### src/rtl/pc_pkg.sv
// Shared definitions for the program-counter controller: default widths,
// FSM state encoding and the constant branch-target table.
package pc_pkg;

  localparam int PC_W      = 10;
  localparam int LUT_AW    = 5;
  localparam int LUT_DEPTH = 32;

  typedef enum logic [1:0] {
    IDLE = 2'd0,
    RUN  = 2'd1,
    DONE = 2'd2
  } state_e;

  // Branch targets indexed by lut_idx; unlisted entries resolve to 0.
  localparam logic [PC_W-1:0] BRANCH_TABLE [LUT_DEPTH] = '{
    3:       10'h028,
    5:       10'h3FC,
    default: 10'h000
  };

endpackage

### src/rtl/branch_lut.sv
// Combinational branch-target lookup: maps a table index to its stored entry,
// resized to the program-counter width.
module branch_lut #(
  parameter int LUT_AW = pc_pkg::LUT_AW,
  parameter int W      = pc_pkg::PC_W
) (
  input  logic [LUT_AW-1:0] lut_idx,
  output logic [W-1:0]      entry
);
  import pc_pkg::*;

  assign entry = W'(BRANCH_TABLE[lut_idx]);

endmodule

### src/rtl/pc_ctrl.sv
// Program-counter controller: IDLE/RUN/DONE sequencer with stall, halt and
// table-driven branches. Define PC_RELATIVE_BRANCH_EN for PC-relative targets.
module pc_ctrl #(
  parameter int PC_W   = pc_pkg::PC_W,
  parameter int LUT_AW = pc_pkg::LUT_AW
) (
  input  logic              clk,
  input  logic              reset,
  input  logic              start,
  input  logic              stall,
  input  logic              halt,
  input  logic              branch_en,
  input  logic              eq,
  input  logic [LUT_AW-1:0] lut_idx,
  output logic [PC_W-1:0]   prog_ctr,
  output logic              running,
  output logic              done,
  output logic [15:0]       cycle_ct
);
  import pc_pkg::*;

  state_e           state;
  logic [PC_W-1:0]  lut_entry;
  logic [PC_W-1:0]  branch_target;

  branch_lut #(
    .LUT_AW (LUT_AW),
    .W      (PC_W)
  ) u_branch_lut (
    .lut_idx (lut_idx),
    .entry   (lut_entry)
  );

`ifdef PC_RELATIVE_BRANCH_EN
  // The entry is a two's-complement offset; plain addition wraps modulo 2^PC_W.
  assign branch_target = prog_ctr + lut_entry;
`else
  assign branch_target = lut_entry;
`endif

  assign running = (state == RUN);
  assign done    = (state == DONE);

  // NOTE: sequential state uses non-blocking assignments so every register
  // samples pre-edge values regardless of statement order.
  always_ff @(posedge clk) begin
    if (reset) begin
      state    <= IDLE;
      prog_ctr <= '0;
      cycle_ct <= '0;
    end else begin
      case (state)
        IDLE: begin
          prog_ctr <= '0;
          if (start) begin
            state    <= RUN;
            cycle_ct <= '0;
          end
        end
        RUN: begin
          // Counts stall and halt cycles too, saturating rather than wrapping.
          if (cycle_ct != 16'hFFFF) cycle_ct <= cycle_ct + 16'd1;
          if (!stall) begin
            if (halt)                 state    <= DONE;
            else if (branch_en && eq) prog_ctr <= branch_target;
            else                      prog_ctr <= prog_ctr + PC_W'(1);
          end
        end
        DONE: begin
          if (start) begin
            state    <= RUN;
            prog_ctr <= '0;
            cycle_ct <= '0;
          end
        end
        default: begin
          state    <= IDLE;
          prog_ctr <= '0;
          cycle_ct <= '0;
        end
      endcase
    end
  end

endmodule
### config.mk
export PLATFORM = ihp-sg13g2
export DESIGN_NAME = pc_ctrl
export DESIGN_NICKNAME = d
export VERILOG_FILES = /design/src/rtl/pc_pkg.sv /design/src/rtl/branch_lut.sv /design/src/rtl/pc_ctrl.sv
export SDC_FILE = /design/constraint.sdc
export NUM_CORES = 1
export LEC_CHECK = 0
export BUFFER_PORTS_ARGS = -buffer_cell sg13g2_buf_4
export CAP_MARGIN = 20
export CELL_PAD_IN_SITES_DETAIL_PLACEMENT = 1
export CELL_PAD_IN_SITES_GLOBAL_PLACEMENT = 2
export CORE_MARGIN = 18
export CORE_UTILIZATION = 35
export DETAILED_ROUTE_END_ITERATION = 10
export PLACE_DENSITY_LB_ADDON = 0.08
export SLEW_MARGIN = 10
export SYNTH_ARGS = -nofsm -noshare
export SYNTH_HDL_FRONTEND = slang
export SYNTH_SLANG_ARGS = --single-unit
export TNS_END_PERCENT = 5
### constraint.sdc
create_clock -name clk -period 1.4 [get_ports clk]
set_clock_uncertainty 0.1 [all_clocks]
set_input_delay 0.21 -clock clk [delete_from_list [all_inputs] [get_ports clk]]
set_output_delay 0.21 -clock clk [all_outputs]
set_load 0.03 [all_outputs]
### ihp-sg13g2_excerpts/config.mk
# From ihp-sg13g2/config.mk (excerpt)
# The design's config.mk overrides what is set with ?=.
export DONT_USE_CELLS += \
sg13g2_lgcp_1 \
sg13g2_sighold \
sg13g2_slgcp_1 \
sg13g2_dfrbp_2
export CORE_MARGIN ?= 17.5
export PLACE_DENSITY ?= 0.65
export MIN_ROUTING_LAYER    ?= Metal2
export MAX_ROUTING_LAYER    ?= Metal5
### ihp-sg13g2_excerpts/tech.lef
# From ihp-sg13g2/lef/sg13g2_tech.lef (excerpt)
LAYER Metal2
  TYPE ROUTING ;
  DIRECTION VERTICAL ;
  PITCH 0.48 ;
  WIDTH 0.20 ;
END Metal2
LAYER Metal3
  TYPE ROUTING ;
  DIRECTION HORIZONTAL ;
  PITCH 0.42 ;
  WIDTH 0.20 ;
END Metal3
LAYER Metal4
  TYPE ROUTING ;
  DIRECTION VERTICAL ;
  PITCH 0.48 ;
  WIDTH 0.20 ;
END Metal4
LAYER Metal5
  TYPE ROUTING ;
  DIRECTION HORIZONTAL ;
  PITCH 0.42 ;
  WIDTH 0.20 ;
END Metal5
# From ihp-sg13g2/lef/sg13g2_stdcell.lef (excerpt)
SITE CoreSite
  CLASS CORE ;
  SIZE 0.48 BY 3.78 ;
END CoreSite
### ihp-sg13g2_excerpts/setRC.tcl
# From ihp-sg13g2/setRC.tcl (excerpt)
# Resistance in kohm and capacitance in pF, per um of wire. Final timing uses extracted values instead.
set_layer_rc -layer Metal2 -resistance 2.53519E-03 -capacitance 1.69121E-04
set_layer_rc -layer Metal3 -resistance 1.54329E-03 -capacitance 1.82832E-04
set_layer_rc -layer Metal4 -resistance 6.31424E-04 -capacitance 1.66454E-04
set_layer_rc -layer Metal5 -resistance 6.84051E-04 -capacitance 8.57431E-05
set_wire_rc -signal -resistance 2.07259E-03 -capacitance 1.73072E-04
set_wire_rc -clock -resistance 2.48603E-03 -capacitance 1.44812E-04
### ihp-sg13g2_excerpts/cells.lib
/* An excerpt, not the whole library; the values are those that the flow read. Cells: for some kinds
   of gate, the type with the most total area after synthesis (run 1). It also covers part of the
   worst setup path after layout (run 1). Some of that path's arcs have their delay table, with only
   the index points near the path's slews and loads. Everything else is left out. */
/* ihp-sg13g2/lib/sg13g2_stdcell_typ_1p20V_25C.lib */
library (sg13g2_stdcell_typ_1p20V_25C) {
  delay_model : table_lookup;
  capacitive_load_unit (1,pf);
  leakage_power_unit : "1pW";
  time_unit : "1ns";
  voltage_unit : "1V";
  input_threshold_pct_fall : 50;
  input_threshold_pct_rise : 50;
  nom_temperature : 25;
  nom_voltage : 1.2;
  output_threshold_pct_fall : 50;
  output_threshold_pct_rise : 50;
  slew_lower_threshold_pct_fall : 20;
  slew_lower_threshold_pct_rise : 20;
  slew_upper_threshold_pct_fall : 80;
  slew_upper_threshold_pct_rise : 80;
  operating_conditions (sg13g2_stdcell_typ_1p20V_25C) {
    process : 1;
    temperature : 25;
    voltage : 1.2;
  }
  lu_table_template (TIMING_DELAY_7x7ds1) {
    variable_1 : input_net_transition;
    variable_2 : total_output_net_capacitance;
  }
  cell (sg13g2_a21oi_1) {
    area : 9.072;
    cell_leakage_power : 114.477;
    pin (Y) {
      direction : "output";
      function : "!((A1*A2)+B1)";
    }
    pin (A1) {
      direction : "input";
      capacitance : 0.00301392;
    }
    pin (A2) {
      direction : "input";
      capacitance : 0.00304949;
    }
    pin (B1) {
      direction : "input";
      capacitance : 0.00287829;
    }
  }
  cell (sg13g2_buf_4) {
    area : 14.5152;
    pin (X) {
      direction : "output";
      function : "A";
      timing () {
        related_pin : "A";
        timing_sense : positive_unate;
        timing_type : combinational;
        cell_rise (TIMING_DELAY_7x7ds1) {
          index_1 ("0.0186, 0.0966");
          index_2 ("0.001, 0.0936");
          values ( \
            "0.0708627, 0.146472", \
            "0.112562, 0.189354" \
          );
        }
        cell_fall (TIMING_DELAY_7x7ds1) {
          index_1 ("0.0186, 0.0966");
          index_2 ("0.001, 0.0936");
          values ( \
            "0.0624446, 0.126646", \
            "0.0998451, 0.165055" \
          );
        }
      }
    }
    pin (A) {
      direction : "input";
      capacitance : 0.00370215;
    }
  }
  cell (sg13g2_dfrbpq_1) {
    area : 48.9888;
    cell_leakage_power : 510.516;
    pin (Q) {
      direction : "output";
      function : "IQ";
    }
    pin (CLK) {
      direction : "input";
      capacitance : 0.00276968;
    }
    pin (D) {
      direction : "input";
      capacitance : 0.00141962;
    }
    pin (RESET_B) {
      direction : "input";
      capacitance : 0.00508666;
    }
    ff (IQ,IQN) {
      clear : "RESET_B'";
      clocked_on : "CLK";
      next_state : "D";
    }
  }
  cell (sg13g2_dfrbpq_2) {
    area : 50.8032;
    pin (Q) {
      direction : "output";
      function : "IQ";
      timing () {
        related_pin : "CLK";
        timing_sense : non_unate;
        timing_type : rising_edge;
        cell_fall (TIMING_DELAY_7x7ds1) {
          index_1 ("0.0186, 0.0966, 0.174");
          index_2 ("0.001, 0.0468");
          values ( \
            "0.166796, 0.229169", \
            "0.204373, 0.266674", \
            "0.229688, 0.291984" \
          );
        }
      }
    }
    pin (CLK) {
      direction : "input";
      capacitance : 0.00277906;
    }
    pin (D) {
      direction : "input";
      capacitance : 0.00142328;
    }
    pin (RESET_B) {
      direction : "input";
      capacitance : 0.00513072;
    }
    ff (IQ,IQN) {
      clear : "RESET_B'";
      clocked_on : "CLK";
      next_state : "D";
    }
  }
  cell (sg13g2_inv_1) {
    area : 5.4432;
    pin (Y) {
      direction : "output";
      function : "!(A)";
      timing () {
        related_pin : "A";
        timing_sense : negative_unate;
        timing_type : combinational;
        cell_rise (TIMING_DELAY_7x7ds1) {
          index_1 ("0.0186, 0.0966");
          index_2 ("0.001, 0.0234, 0.039");
          values ( \
            "0.0205647, 0.0848969, 0.128137", \
            "0.0398334, 0.127379, 0.172342" \
          );
        }
      }
    }
    pin (A) {
      direction : "input";
      capacitance : 0.00286745;
    }
  }
  cell (sg13g2_nand2_1) {
    area : 7.2576;
    cell_leakage_power : 81.2456;
    pin (Y) {
      direction : "output";
      function : "!(A*B)";
    }
    pin (A) {
      direction : "input";
      capacitance : 0.00288593;
    }
    pin (B) {
      direction : "input";
      capacitance : 0.00297812;
    }
  }
  cell (sg13g2_nand2b_2) {
    area : 14.5152;
    pin (Y) {
      direction : "output";
      function : "!(!A_N*B)";
      timing () {
        related_pin : "A_N";
        timing_sense : positive_unate;
        timing_type : combinational;
        cell_fall (TIMING_DELAY_7x7ds1) {
          index_1 ("0.0186, 0.0966, 0.174");
          index_2 ("0.001, 0.0468");
          values ( \
            "0.0842136, 0.188233", \
            "0.122387, 0.226631", \
            "0.148539, 0.254066" \
          );
        }
      }
    }
    pin (A_N) {
      direction : "input";
      capacitance : 0.00219968;
    }
    pin (B) {
      direction : "input";
      capacitance : 0.00561566;
    }
  }
  cell (sg13g2_nor3_1) {
    area : 9.072;
    cell_leakage_power : 95.0841;
    pin (Y) {
      direction : "output";
      function : "!(A+B+C)";
    }
    pin (A) {
      direction : "input";
      capacitance : 0.00301098;
    }
    pin (B) {
      direction : "input";
      capacitance : 0.00302226;
    }
    pin (C) {
      direction : "input";
      capacitance : 0.00289876;
    }
  }
  cell (sg13g2_o21ai_1) {
    area : 9.072;
    cell_leakage_power : 126.64;
    pin (Y) {
      direction : "output";
      function : "!((A1+A2)*B1)";
    }
    pin (A1) {
      direction : "input";
      capacitance : 0.00337155;
    }
    pin (A2) {
      direction : "input";
      capacitance : 0.0033406;
    }
    pin (B1) {
      direction : "input";
      capacitance : 0.00320963;
    }
  }
}
# == The excerpt's cells in the synthesized netlist (run 1) ==
# synth_cells_by_type
cell_type,count,area_um2
dfrbpq_1,28,1371.7
a21oi_1,30,272.2
o21ai_1,27,244.9
nand2_1,15,108.9
nor3_1,12,108.9
inv_1,10,54.4
types not in the excerpt (23),90,954.3
all cells,212,3115.2

# == Cell delays on the worst setup path of the routed design (run 1) ==
# With extracted wires. A load is pins plus wire; the timer also models wire resistance, so a delay can differ from the table's value at that load.
# layout_launch
path_type,register to output
launch_clk_at_ns,0.1927
# layout_arcs
cell_type,arc,edges,wire_delay_in_ns,in_slew_ns,output_load_pF,arc_delay_ns,out_arrival_ns
dfrbpq_2,CLK to Q,rise to fall,0.0000,0.0478,0.0189,0.2050,0.3977
nand2b_2,A_N to Y,fall to fall,0.0004,0.0416,0.0113,0.1188,0.5169
buf_4,A to X,fall to fall,0.0002,0.0505,0.0425,0.1062,0.6232
inv_1,A to Y,fall to rise,0.0003,0.0465,0.0098,0.0560,0.6796
buf_4,A to X,rise to rise,0.0001,0.0511,0.0430,0.1221,0.8018
buf_2,A to X,rise to rise,0.0006,0.0582,0.0222,0.1076,0.9099
buf_4,A to X,rise to rise,0.0003,0.0557,0.0320,0.1160,1.0262
# layout_path_end
arrival_time_ns,1.0266
required_ns,1.0900
path_slack_ns,0.0634

==> summary.txt, run 1 <==
Clock network
  – CTS HTree Levels: 2
  – Cts bufs inserted: 5
  – Worst-skew pair later-pin latency: 0.20 ns
  – Sink Count: 28
  – Clk buf depth: 2
  – Root Driver: buf_4
  – CTS tree: built
  – Reg clk slew, reported paths: 0.05 ns

Pwr
  – Worst ir drop on vdd: 1653 uV
  – Tot Pwr: 1.551 mW
  – Pleak: 268.9 nW
  – PD cells: 378.3 nW/um^2

Logic synthesis
  – Compound-Gate Fraction of Synth Area: 19.39%
  – Mapped Cells: 212
  – Synth cell types: 29
  – Xor and xnor area share after synthesis: 0.4659%
  – Yosys reg bits: 28
  – Post-synthesis mux area share: less than 1%
  – Syn_area_per_cell: 14.69 sq um
  – Sequential fraction of the synthesis area: between 40 and 50%
  – Largest family of logic cells by synthesized area: simple AND/OR/NAND/NOR gates
  – Leading register cell type out of synthesis: dfrbpq_1
  – Yosys synthesis warning count: 1
  – Synth Cell Area: 3115 sq um
  – Post-synthesis simple-gate area fraction: 30.17%

Min path
  – Worst Min Path Start: reset
  – Tightest Hold Check Type: primary input to flop
  – Hold Path End: cycle_ct[8]
  – Hold Path Stages: 2

Setup path
  – Crit path cell chain: nand2b_2 -> buf_4 -> inv_1 -> buf_4 -> buf_2 -> buf_4
  – Crit Path Max Fanout: 8
  – Crit path top cell by count: buf_4
  – Crit path capture type: output pin
  – Crit Path Class: flop to output pin
  – R2R setup slack: 0.10 ns
  – Reg2reg end: cycle_ct[15]
  – FF-to-FF Start: cycle_ct[3]
  – Worst EP required: 1.09 ns
  – Worst Path Arrival: 1.03 ns
  – R2R depth: 7
  – Crit-path slowest cell: dfrbpq_2
  – CP peak stage delay: 0.20 ns
  – CP startpoint kind: flop

Global routing
  – Pin count of the biggest net entering global routing: 9
  – Vias in the first global route: between 1500 and 2000
  – Initial antenna violation count: 0
  – First-pass GRT wire length: between 10000 and 15000 microns
  – Total Routing Usage GR: 6.035%
  – Grt ovf: 0

Timing
  – Fmax: roughly 750 MHz
  – Setup violators final: 0
  – Final Hold Viols: 0
  – Period utilization: 95.47%
  – Unrepaired setup endpoints after global routing: yes
  – Slew @ Worst Pin: 0.2629 ns
  – Setup ws final: ~0.063 ns
  – Slew Viols, Final: 0
  – Max-fanout violation count: 0
  – Rel. slew slack: about nine tenths
  – Final min period: between 1 and 1.5 ns

Floorplanning
  – Num rows: 24
  – # IOs: 40
  – Die Area: ~17000 sq um
  – Initial core utilization: 36.50%
  – Die boundary width: roughly 130 microns
  – Core area: 8535 sq um
  – Die outline height: roughly 130 microns
  – Tap Count: 0

Routing
  – TritonRoute pass-1 iters: 4
  – Vias per std cell: 5.710
  – Vias: about 1700
  – WL Metal4: 99 microns
  – First DRT Iteration DRCs: 84
  – Post-route DRC: 0
  – Final WL: approximately 7300 microns
  – ANT nets after route: 0
  – Metal3 routed WL: between 3000 and 4000 microns
  – Wire per inst: 24.10 microns
  – Metal2 Wirelength: 4198 microns

Final layout
  – Commonest non-fill, non-tap cell in the layout: buf_4
  – Area delta synth->final: 31.57%
  – Multi-input gate area: 1584 sq um
  – Share of layout cells above drive strength 1: 19.47%
  – # fillers: 621
  – Reg area: roughly 1400 sq um
  – Nets: 317
  – Antenna diodes: 0
  – Most frequent cells in the layout: buf_4 (47), a21oi_1 (30), tiehi (28)

Run status
  – Status: completed

Placed design
  – Gpl congestion: a little under 0.5
  – Buffers on Ports: 39
  – Pre-CTS WS: 0.07967 ns
  – Post-detail-place hpwl: 5645 microns

Run
  – MaxCap Viol Count: 0
## state kept, by name (all words and copies together), names as in the netlist
| register | count |
|---|---|
| cycle_ct | 16 |
| state | 2 |
| prog_ctr | 10 |
## area by class of cell
cell class                      count  area share, %
Inverter                           10          1.328
Timing Repair Buffer               69          19.70
Multi-Input combinational cell    163          38.65
Clock buffer                        5          1.771
Sequential cell                    28          33.60
Tie cell                           28          4.958
## where the power goes
part | internal, mW | switching (mW)
Sequential | 1.09 | 0.00519
Combinational | 0.0589 | 0.0908
Clock | 0.133 | 0.176
## metal layers
layer / up-vias / share of wire [%] / track usage (%)
Metal1: 934 / - / -
Metal2: 779 / 57 / 15.90
Metal3: 17 / 41 / 9.022
Metal4: 0 / 1.4 / 0.1375
Metal5: - / 0 / 0
## cell usage after synthesis (7+ instances only)
cell      instances  area [sq um]
a21oi_1          30         272.2
buf_1             8         58.06
dfrbpq_1         28          1372
inv_1            10         54.43
nand2_1          15         108.9
nand2b_1          7         63.50
nand4_1           9         97.98
nor2_1           13         94.35
nor2b_1           7         63.50
nor3_1           12         108.9
o21ai_1          27         244.9
## timing repair
action | 4_1_cts | 5_1_grt
gates cloned | 0 | 0
endpoints found under the hold margin | 0 | 0
gates resized for setup | 4 | 4
hold buffers | 0 | 0
setup buffers | 1 | 1
setup endpoints to repair | 1 | 16
pin swaps | 0 | 2
## metrics by stage
step                utilization, %  setup TNS, ns  hold WS, ns  cells  instance area [sq um]
floorplan                        -              0       0.1993    239                   3311
global placement             46.62              0       0.1999    296                   3979
detailed placement           46.62              0       0.2057    296                   3979
CTS                          47.73              0      0.04919    302                   4073
global route                 48.02       -0.07487      0.04711    303                   4099
finish                       48.02              0      0.05247    303                   4099
## worst max path at each step
| stage | cells after the start | endpoint | start |
|---|---|---|---|
| floorplan | 6 | cycle_ct[2] | cycle_ct[2] |
| global placement | 7 | prog_ctr[8] | state[1] |
| detailed placement | 8 | prog_ctr[0] | state[1] |
| CTS | 6 | running | state[1] |
| global route | 7 | cycle_ct[15] | cycle_ct[3] |
| finish | 6 | running | state[1] |
## cells by family after synthesis
family	Yosys count
simple gates	97
flops	28
other cells	1
compound gates	64
xor+xnor	1
mux	1
buf+inv	20
## worst max-delay path: cells and delay by family (launching register included)
family                 cells  cell delay [ns]
flip-flops                 1             0.20
AND/OR/NAND/NOR            1             0.12
buffers and inverters      5             0.52
No activity file was read; power rests on OpenSTA's default activity.
==> inputs of run 2 (changes only) <==
Settings changed: CORE_UTILIZATION 35 to 34, SYNTH_HIERARCHICAL from default to 1.
==> run 2 against run 1 <==
Net effect:
- via count up 2.4%
- sequential share of layout area down 0.13 points
- utilization down 2.8 points
- critical path type unchanged
- critical path depth down 1
- sequential power about the same
==> summary.txt, run 2 <==
Timing
  – Rel. slew slack: 87.93% (-1.6 points)
  – WHS: 0.1106 ns (+0.05811 ns)
  – Final Hold Viols: 0 (unchanged)
  – Setup TNS Final: 0 ns (unchanged)
  – Period utilization: 93.46% (-2.0 points)
  – Slew Viols, Final: 0 (unchanged)
  – Unrepaired setup endpoints after global routing: no
  – Fmax: 764.3 MHz (+2.2%)
  – Final min period: 1.308 ns (-0.02822 ns)
  – Max-fanout violation count: 0 (unchanged)
  – Setup violators final: 0 (unchanged)
  – Slew @ Worst Pin: 0.3026 ns (+0.03972 ns)

Floorplanning
  – # IOs: 40 (unchanged)
  – Num rows: 25 (+4.2%)
  – Tap Count: 0 (unchanged)
  – Initial core utilization: 34.90% (-1.6 points)
  – Die outline height: 132.5 microns (+1.7%)
  – Core area: 9072 sq um (+6.3%)
  – Die Area: 17560 sq um (+3.3%)
  – Die boundary width: 132.5 microns (+1.7%)

Setup path
  – Crit Path Max Fanout: 8 (unchanged)
  – CP peak stage delay: 0.23 ns (+0.03 ns)
  – Crit path cell chain: nand2b_1 -> inv_1 -> buf_2 -> buf_1 -> buf_4
  – Crit path capture type: output pin
  – Cell family with most CP delay: buffers and inverters
  – Bufs and invs on worst path: 4 (-1)
  – CP startpoint kind: flop
  – Crit Path Class: flop to output pin
  – Worst EP required: 1.09 ns (about the same)
  – Worst Path Arrival: 1.00 ns (-0.03 ns)
  – Crit-path slowest cell: dfrbpq_1

Logic synthesis
  – Synth cell types: 30 (+3.4%)
  – Sequential fraction of the synthesis area: 43.33% (-0.70 points)
  – Top cell type's share of synthesized area: 43.33% (-0.70 points)
  – Yosys synthesis warning count: 4 (+3)
  – Mapped Cells: 223 (+5.2%)
  – Yosys reg bits: 28 (unchanged)
  – Synth Cell Area: 3166 sq um (+1.6%)
  – Largest cells by area after synthesis: dfrbpq_1 (43%), o21ai_1 (7.7%), a21oi_1 (6.3%), nor2_1 (5.0%), buf_1 (4.1%)
  – Cell taking the most area after synthesis: dfrbpq_1
  – Leading register cell type out of synthesis: dfrbpq_1
  – Most common cell in the netlist: dfrbpq_1
  – Post-synth top cells: dfrbpq_1 (28), o21ai_1 (27), a21oi_1 (22), nor2_1 (22), buf_1 (18)
  – Syn_area_per_cell: 14.20 sq um (-3.4%)

Routing
  – Final WL: 7316 microns (+0.18%)
  – Wire per inst: 23.83 microns (-1.1%)
  – Vias per std cell: 5.769 (+1.0%)
  – WL Metal4: 145 microns (+46%)
  – Metal3 routed WL: 2962 microns (-1.4%)
  – Vias: 1771 (+2.4%)
  – TritonRoute pass-1 iters: 4 (unchanged)
  – First DRT Iteration DRCs: 73 (-13%)
  – ANT nets after route: 0 (unchanged)
  – Post-route DRC: 0 (unchanged)
  – Metal2 Wirelength: 4208 microns (+0.24%)

Final layout
  – Antenna diodes: 0 (unchanged)
  – Cell area after layout: 4099 sq um (unchanged)
  – Largest register FFs: 16 (unchanged)
  – Commonest non-fill, non-tap cell in the layout: buf_4
  – Most frequent cells in the layout: buf_4 (44), dfrbpq_1 (28), tiehi (28), buf_1 (28), o21ai_1 (27)
  – Share of layout cells above drive strength 1: 18.24% (-1.2 points)
  – Register name with the most flops: cycle_ct
  – Post-route insts no fill: 307 (+1.3%)
  – Nets: 321 (+1.3%)
  – Largest regs: cycle_ct x16, prog_ctr x10, state x2
  – Area delta synth->final: 29.46%

Placed design
  – Area after DPL: 4012 sq um (+0.82%)
  – Post-placement cell count: 300 (+1.4%)
  – Buffers on Ports: 39 (unchanged)
  – Gpl congestion: 0.4722 (-1.7%)
  – Post-detail-place hpwl: 5868 microns (+3.9%)

Pwr
  – Worst ir drop on vdd: 3358 uV (+100%)
  – PD cells: 381.7 nW/um^2 (+0.88%)
  – Pleak: 299.5 nW (+11%)
  – Tot Pwr: 1.564 mW (+0.88%)

Clock network
  – CTS tree: built
  – CTS HTree Levels: 2 (unchanged)
  – Sink Count: 28 (unchanged)
  – Root Driver: buf_4
  – Resize count post-CTS: 0 (-4)
  – Cts bufs inserted: 5 (unchanged)
  – Worst-skew pair later-pin latency: 0.20 ns (about the same)
  – Reg clk slew, reported paths: 0.05 ns (about the same)
  – Clk buf depth: 2 (unchanged)

Run status
  – Status: completed

Min path
  – Tightest Hold Check Type: primary input to flop

Global routing
  – Vias in the first global route: 1818 (-1.5%)
  – Pin count of the biggest net entering global routing: 9 (unchanged)
  – Grt ovf: 0 (unchanged)
  – Initial antenna violation count: 0 (unchanged)
  – First-pass GRT wire length: 11740 microns (-0.12%)
  – Total Routing Usage GR: 5.957% (-0.078 points)

Run
  – MaxCap Viol Count: 0 (unchanged)
==> run 2: cell types whose count changed in the layout (fill, tap and decap cells not counted), moves of 4 or more <==
cell | previous run | this run
nand4_1 | 9 | 5
nor2_1 | 13 | 22
and3_1 | 5 | 1
nand3_1 | 4 | 8
a22oi_1 | 2 | 10
nor3_1 | 12 | 4
and2_1 | 4 | 8
inv_1 | 10 | 15
nor2b_1 | 7 | 2
a21oi_1 | 30 | 22
a221oi_1 | 0 | 4
==> run 2: worst min-delay path, stage by stage <==
cell and delay [ns]:
buf_4 0.06, a22oi_1 0.08, nor2_1 0.03
==> run 2: repair_timing <==
item                                    CTS  global route
endpoints found under the hold margin     0             0
endpoints found under the setup margin    1             3
setup buffers                             1             1
pin swaps                                 0             1
cloned                                    0             0
hold buffers                              0             0
==> run 2: cell families (layout without fill, tap and decap cells) <==
logic type                Yosys count  in the layout  synth area share [%]
xor gates and xnor gates            2              2                0.9170
AOI/OAI and AO/OA                  68             68                 21.42
and+or+nand+nor                    90             90                 27.17
DFF                                28             28                 43.33
buffers and inverters              33             89                 6.706
other                               2             30                0.4585
==> run 2: through the flow <==
stage                     util (%)  setup WS [ns]
final                        45.18        0.09162
after CTS                    45.10        0.07536
after floorplan                  -        0.01455
after global routing         45.18       0.001827
after detailed placement     44.22        0.08178
after global placement       44.22         0.1097
==> run 2: final timing paths <==
| path | start | endpoint | slack (ns) | cells after the start |
|---|---|---|---|---|
| max reg2reg | cycle_ct[3] | cycle_ct[12] | 0.09 | 6 |
| min | start | state[0] | 0.11 | 3 |
| min reg2reg | prog_ctr[7] | prog_ctr[7] | 0.23 | 2 |
| max | state[0] | running | 0.09 | 5 |
==> run 2: layout make-up <==
cell class	count	area (sq um)
timing repair buffer	69	787.5
fill	680	4973
sequential	28	1372
multi-input combinational	160	1568
tie	30	217.7
clock buffer	5	72.58
inverter	15	81.65
==> run 2: metal layers <==
metal | share of wire [%] | vias up | track usage [%]
Metal5 | 0 | - | 0
Metal4 | 2.0 | 0 | 0
Metal3 | 40 | 27 | 8.317
Metal2 | 58 | 798 | 16.61
Metal1 | - | 946 | -
==> run 2: where the power goes <==
| group | internal [mW] | total [mW] | switching [mW] |
|---|---|---|---|
| Clock | 0.133 | 0.312 | 0.179 |
| Sequential | 1.09 | 1.09 | 0.00470 |
| Combinational | 0.0584 | 0.160 | 0.101 |
| Total | 1.28 | 1.56 | 0.285 |
==> inputs of run 3 (changes only) <==
Settings changed: SETUP_SLACK_MARGIN from default to 0.5.
==> run 3 against run 2 <==
Net effect:
- setup slack better by 0.053 ns
- count of clock-buffer cells in the layout is 3 higher
- wire length is 2.7% higher
- largest power group unchanged
- sequential cell count stayed put
- global-route usage is 0.22 points higher
- power is 2.7% higher
- die area stayed put
- sequential power hardly changed
- non-clock buffer count is 14 higher
- clock power is 12% higher
- cell count is 5.5% higher
- sequential share of layout area is 0.90 points lower
==> summary.txt, run 3 (synthesis gave the netlist of run 2 again) <==
Min path
  – Hold Path End: state[0]
  – Worst Min Path Start: start
  – Hold Path Stages: 3 (unchanged)
  – Tightest Hold Check Type: primary input to flop

Routing
  – Post-route DRC: 0 (unchanged)
  – Metal2 Wirelength: 4530 microns (+7.7%)
  – Metal3 routed WL: 2824 microns (-4.7%)
  – ANT nets after route: 0 (unchanged)
  – Vias per std cell: 5.426 (-5.9%)
  – Final WL: 7513 microns (+2.7%)
  – WL Metal4: 158 microns (+9.0%)
  – TritonRoute pass-1 iters: 4 (unchanged)
  – Vias: 1758 (-0.73%)
  – First DRT Iteration DRCs: 103 (+41%)
  – Wire per inst: 23.19 microns (-2.7%)

Global routing
  – Grt ovf: 0 (unchanged)
  – Pin count of the biggest net entering global routing: 9 (unchanged)
  – Vias in the first global route: 1917 (+5.4%)
  – First-pass GRT wire length: 12120 microns (+3.2%)
  – Total Routing Usage GR: 6.172% (+0.22 points)
  – Initial antenna violation count: 0 (unchanged)

Clock network
  – Clk buf depth: 2 (unchanged)
  – Cts bufs inserted: 5 (unchanged)
  – Worst-skew pair later-pin latency: 0.20 ns (about the same)
  – CTS tree: built
  – Sink Count: 28 (unchanged)
  – Reg clk slew, reported paths: 0.06 ns (about the same)
  – CTS HTree Levels: 2 (unchanged)
  – Root Driver: buf_4

Final layout
  – Largest regs: cycle_ct x16, prog_ctr x10, state x2
  – Share of layout cells above drive strength 1: 23.77% (+5.5 points)
  – # fillers: 690 (+1.5%)
  – Post-route insts no fill: 324 (+5.5%)
  – Area delta synth->final: 35.13%
  – Largest register FFs: 16 (unchanged)
  – Nets: 335 (+4.4%)
  – Most frequent cells in the layout: buf_4 (46), buf_1 (40), tiehi (28)
  – Commonest non-fill, non-tap cell in the layout: buf_4
  – Register name with the most flops: cycle_ct
  – Util after Layout: 47.16% (+2.0 points)
  – Antenna diodes: 0 (unchanged)

Timing
  – Slew @ Worst Pin: 0.2132 ns (-0.08939 ns)
  – Max-fanout violation count: 0 (unchanged)
  – Setup violators final: 0 (unchanged)
  – Unrepaired setup endpoints after global routing: yes
  – Final min period: 1.255 ns (-0.05349 ns)
  – Setup TNS Final: 0 ns (unchanged)
  – Final Hold Viols: 0 (unchanged)
  – Fmax: 796.9 MHz (+4.3%)
  – Rel. slew slack: 91.50% (+3.6 points)
  – Period utilization: 89.63% (-3.8 points)
  – Slew Viols, Final: 0 (unchanged)
  – WHS: 0.1210 ns (+0.01038 ns)

Setup path
  – Worst EP required: 1.39 ns (+0.30 ns)
  – Reg2reg end: cycle_ct[14]
  – Crit path capture type: flop
  – R2R setup slack: 0.15 ns (+0.05 ns)
  – R2R depth: 7 (+1)
  – FF-to-FF Start: cycle_ct[3]
  – Worst Path Arrival: 1.24 ns (+0.24 ns)
  – CP startpoint kind: flop
  – Crit Path Class: flop to flop
  – Crit Path Max Fanout: 4 (-4)

Pwr
  – Flop pwr share: 68.0% (-1.8 points)
  – PD cells: 375.6 nW/um^2 (-1.6%)
  – Combinational fraction of design power: 10.3% (about the same)
  – Pleak: 286.2 nW (-4.4%)
  – Clock share of power: 21.7% (+1.8 points)
  – Worst ir drop on vdd: 3477 uV (+3.6%)
  – Switch Pwr: 298.8 uW (+4.7%)
  – Internal: 1.308 mW (+2.3%)
  – Switching share of power: 18.59% (+0.36 points)

Floorplanning
  – # IOs: 40 (unchanged)
  – Initial core utilization: 34.90% (unchanged)
  – Tap Count: 0 (unchanged)
  – Num rows: 25 (unchanged)
  – Die Area: 17560 sq um (unchanged)
  – Die boundary width: 132.5 microns (unchanged)
  – Die outline height: 132.5 microns (unchanged)
  – Core area: 9072 sq um (unchanged)

Placed design
  – Gpl congestion: 0.4580 (-3.0%)
  – Post-detail-place hpwl: 5875 microns (+0.12%)
  – Buffers on Ports: 39 (unchanged)
  – Post-placement cell count: 296 (-1.3%)

Run
  – MaxCap Viol Count: 0 (unchanged)

Run status
  – Status: completed
[run 3: cell type report]
class / count / area, sq um / area share (%)
Multi-Input combinational cell: 160 / 1580 / 36.94
Sequential cell: 28 / 1393 / 32.57
Timing Repair Buffer: 83 / 909.0 / 21.25
Tie cell: 30 / 217.7 / 5.089
Clock buffer: 8 / 94.35 / 2.205
Inverter: 15 / 83.46 / 1.951
[run 3: worst max-delay path, cell delays in order (launching register included)]
cell and delay, ns:
dfrbpq_2 0.20, nand4_1 0.17, buf_2 0.13, nor3_2 0.11, buf_2 0.13, nand4_1 0.12
nand2b_1 0.06, and3_1 0.11
[run 3: worst max-delay path by stage]
stage	from	to	depth (start not counted)
3_3_place_gp	cycle_ct[13]	cycle_ct[11]	5
3_5_place_dp	cycle_ct[2]	cycle_ct[8]	5
6_report	cycle_ct[3]	cycle_ct[14]	7
5_1_grt	cycle_ct[3]	cycle_ct[14]	7
2_1_floorplan	cycle_ct[0]	cycle_ct[11]	5
4_1_cts	cycle_ct[14]	cycle_ct[13]	5
[run 3: power by group through the flow]
| stage | Combinational (mW) | Clock (mW) | Sequential, mW |
|---|---|---|---|
| 2_1_floorplan | 0.0852 | 0 | 1.12 |
| 3_3_place_gp | 0.156 | 0 | 1.11 |
| 3_5_place_dp | 0.157 | 0 | 1.11 |
| 4_1_cts | 0.165 | 0.365 | 1.09 |
| 5_1_grt | 0.186 | 0.398 | 1.09 |
| 6_report | 0.165 | 0.348 | 1.09 |
[run 3: timing repair]
item / in CTS / in global routing
endpoints found under the setup margin: 41 / 51
hold buffers: 0 / 0
setup buffers: 18 / 2
pin swaps: 10 / 3
resized for setup: 8 / 5
[run 3: metrics by stage]
| stage | total power, mW | setup WS [ns] | area [sq um] |
|---|---|---|---|
| final | 1.607 | 0.1451 | 4278 |
| after global routing | 1.675 | 0.04535 | 4278 |
| after CTS | 1.622 | 0.1554 | 4255 |
| after detailed placement | 1.268 | 0.01430 | 3999 |
| after global placement | 1.266 | 0.09289 | 3999 |
| after floorplan | 1.203 | 0.1491 | 3386 |
[run 3: metal layers]
layer	vias up	share of wire, %	track usage [%]
Metal5	-	0	0
Metal4	0	2.1	0.1626
Metal3	22	38	8.317
Metal2	761	60	17.45
Metal1	975	-	-
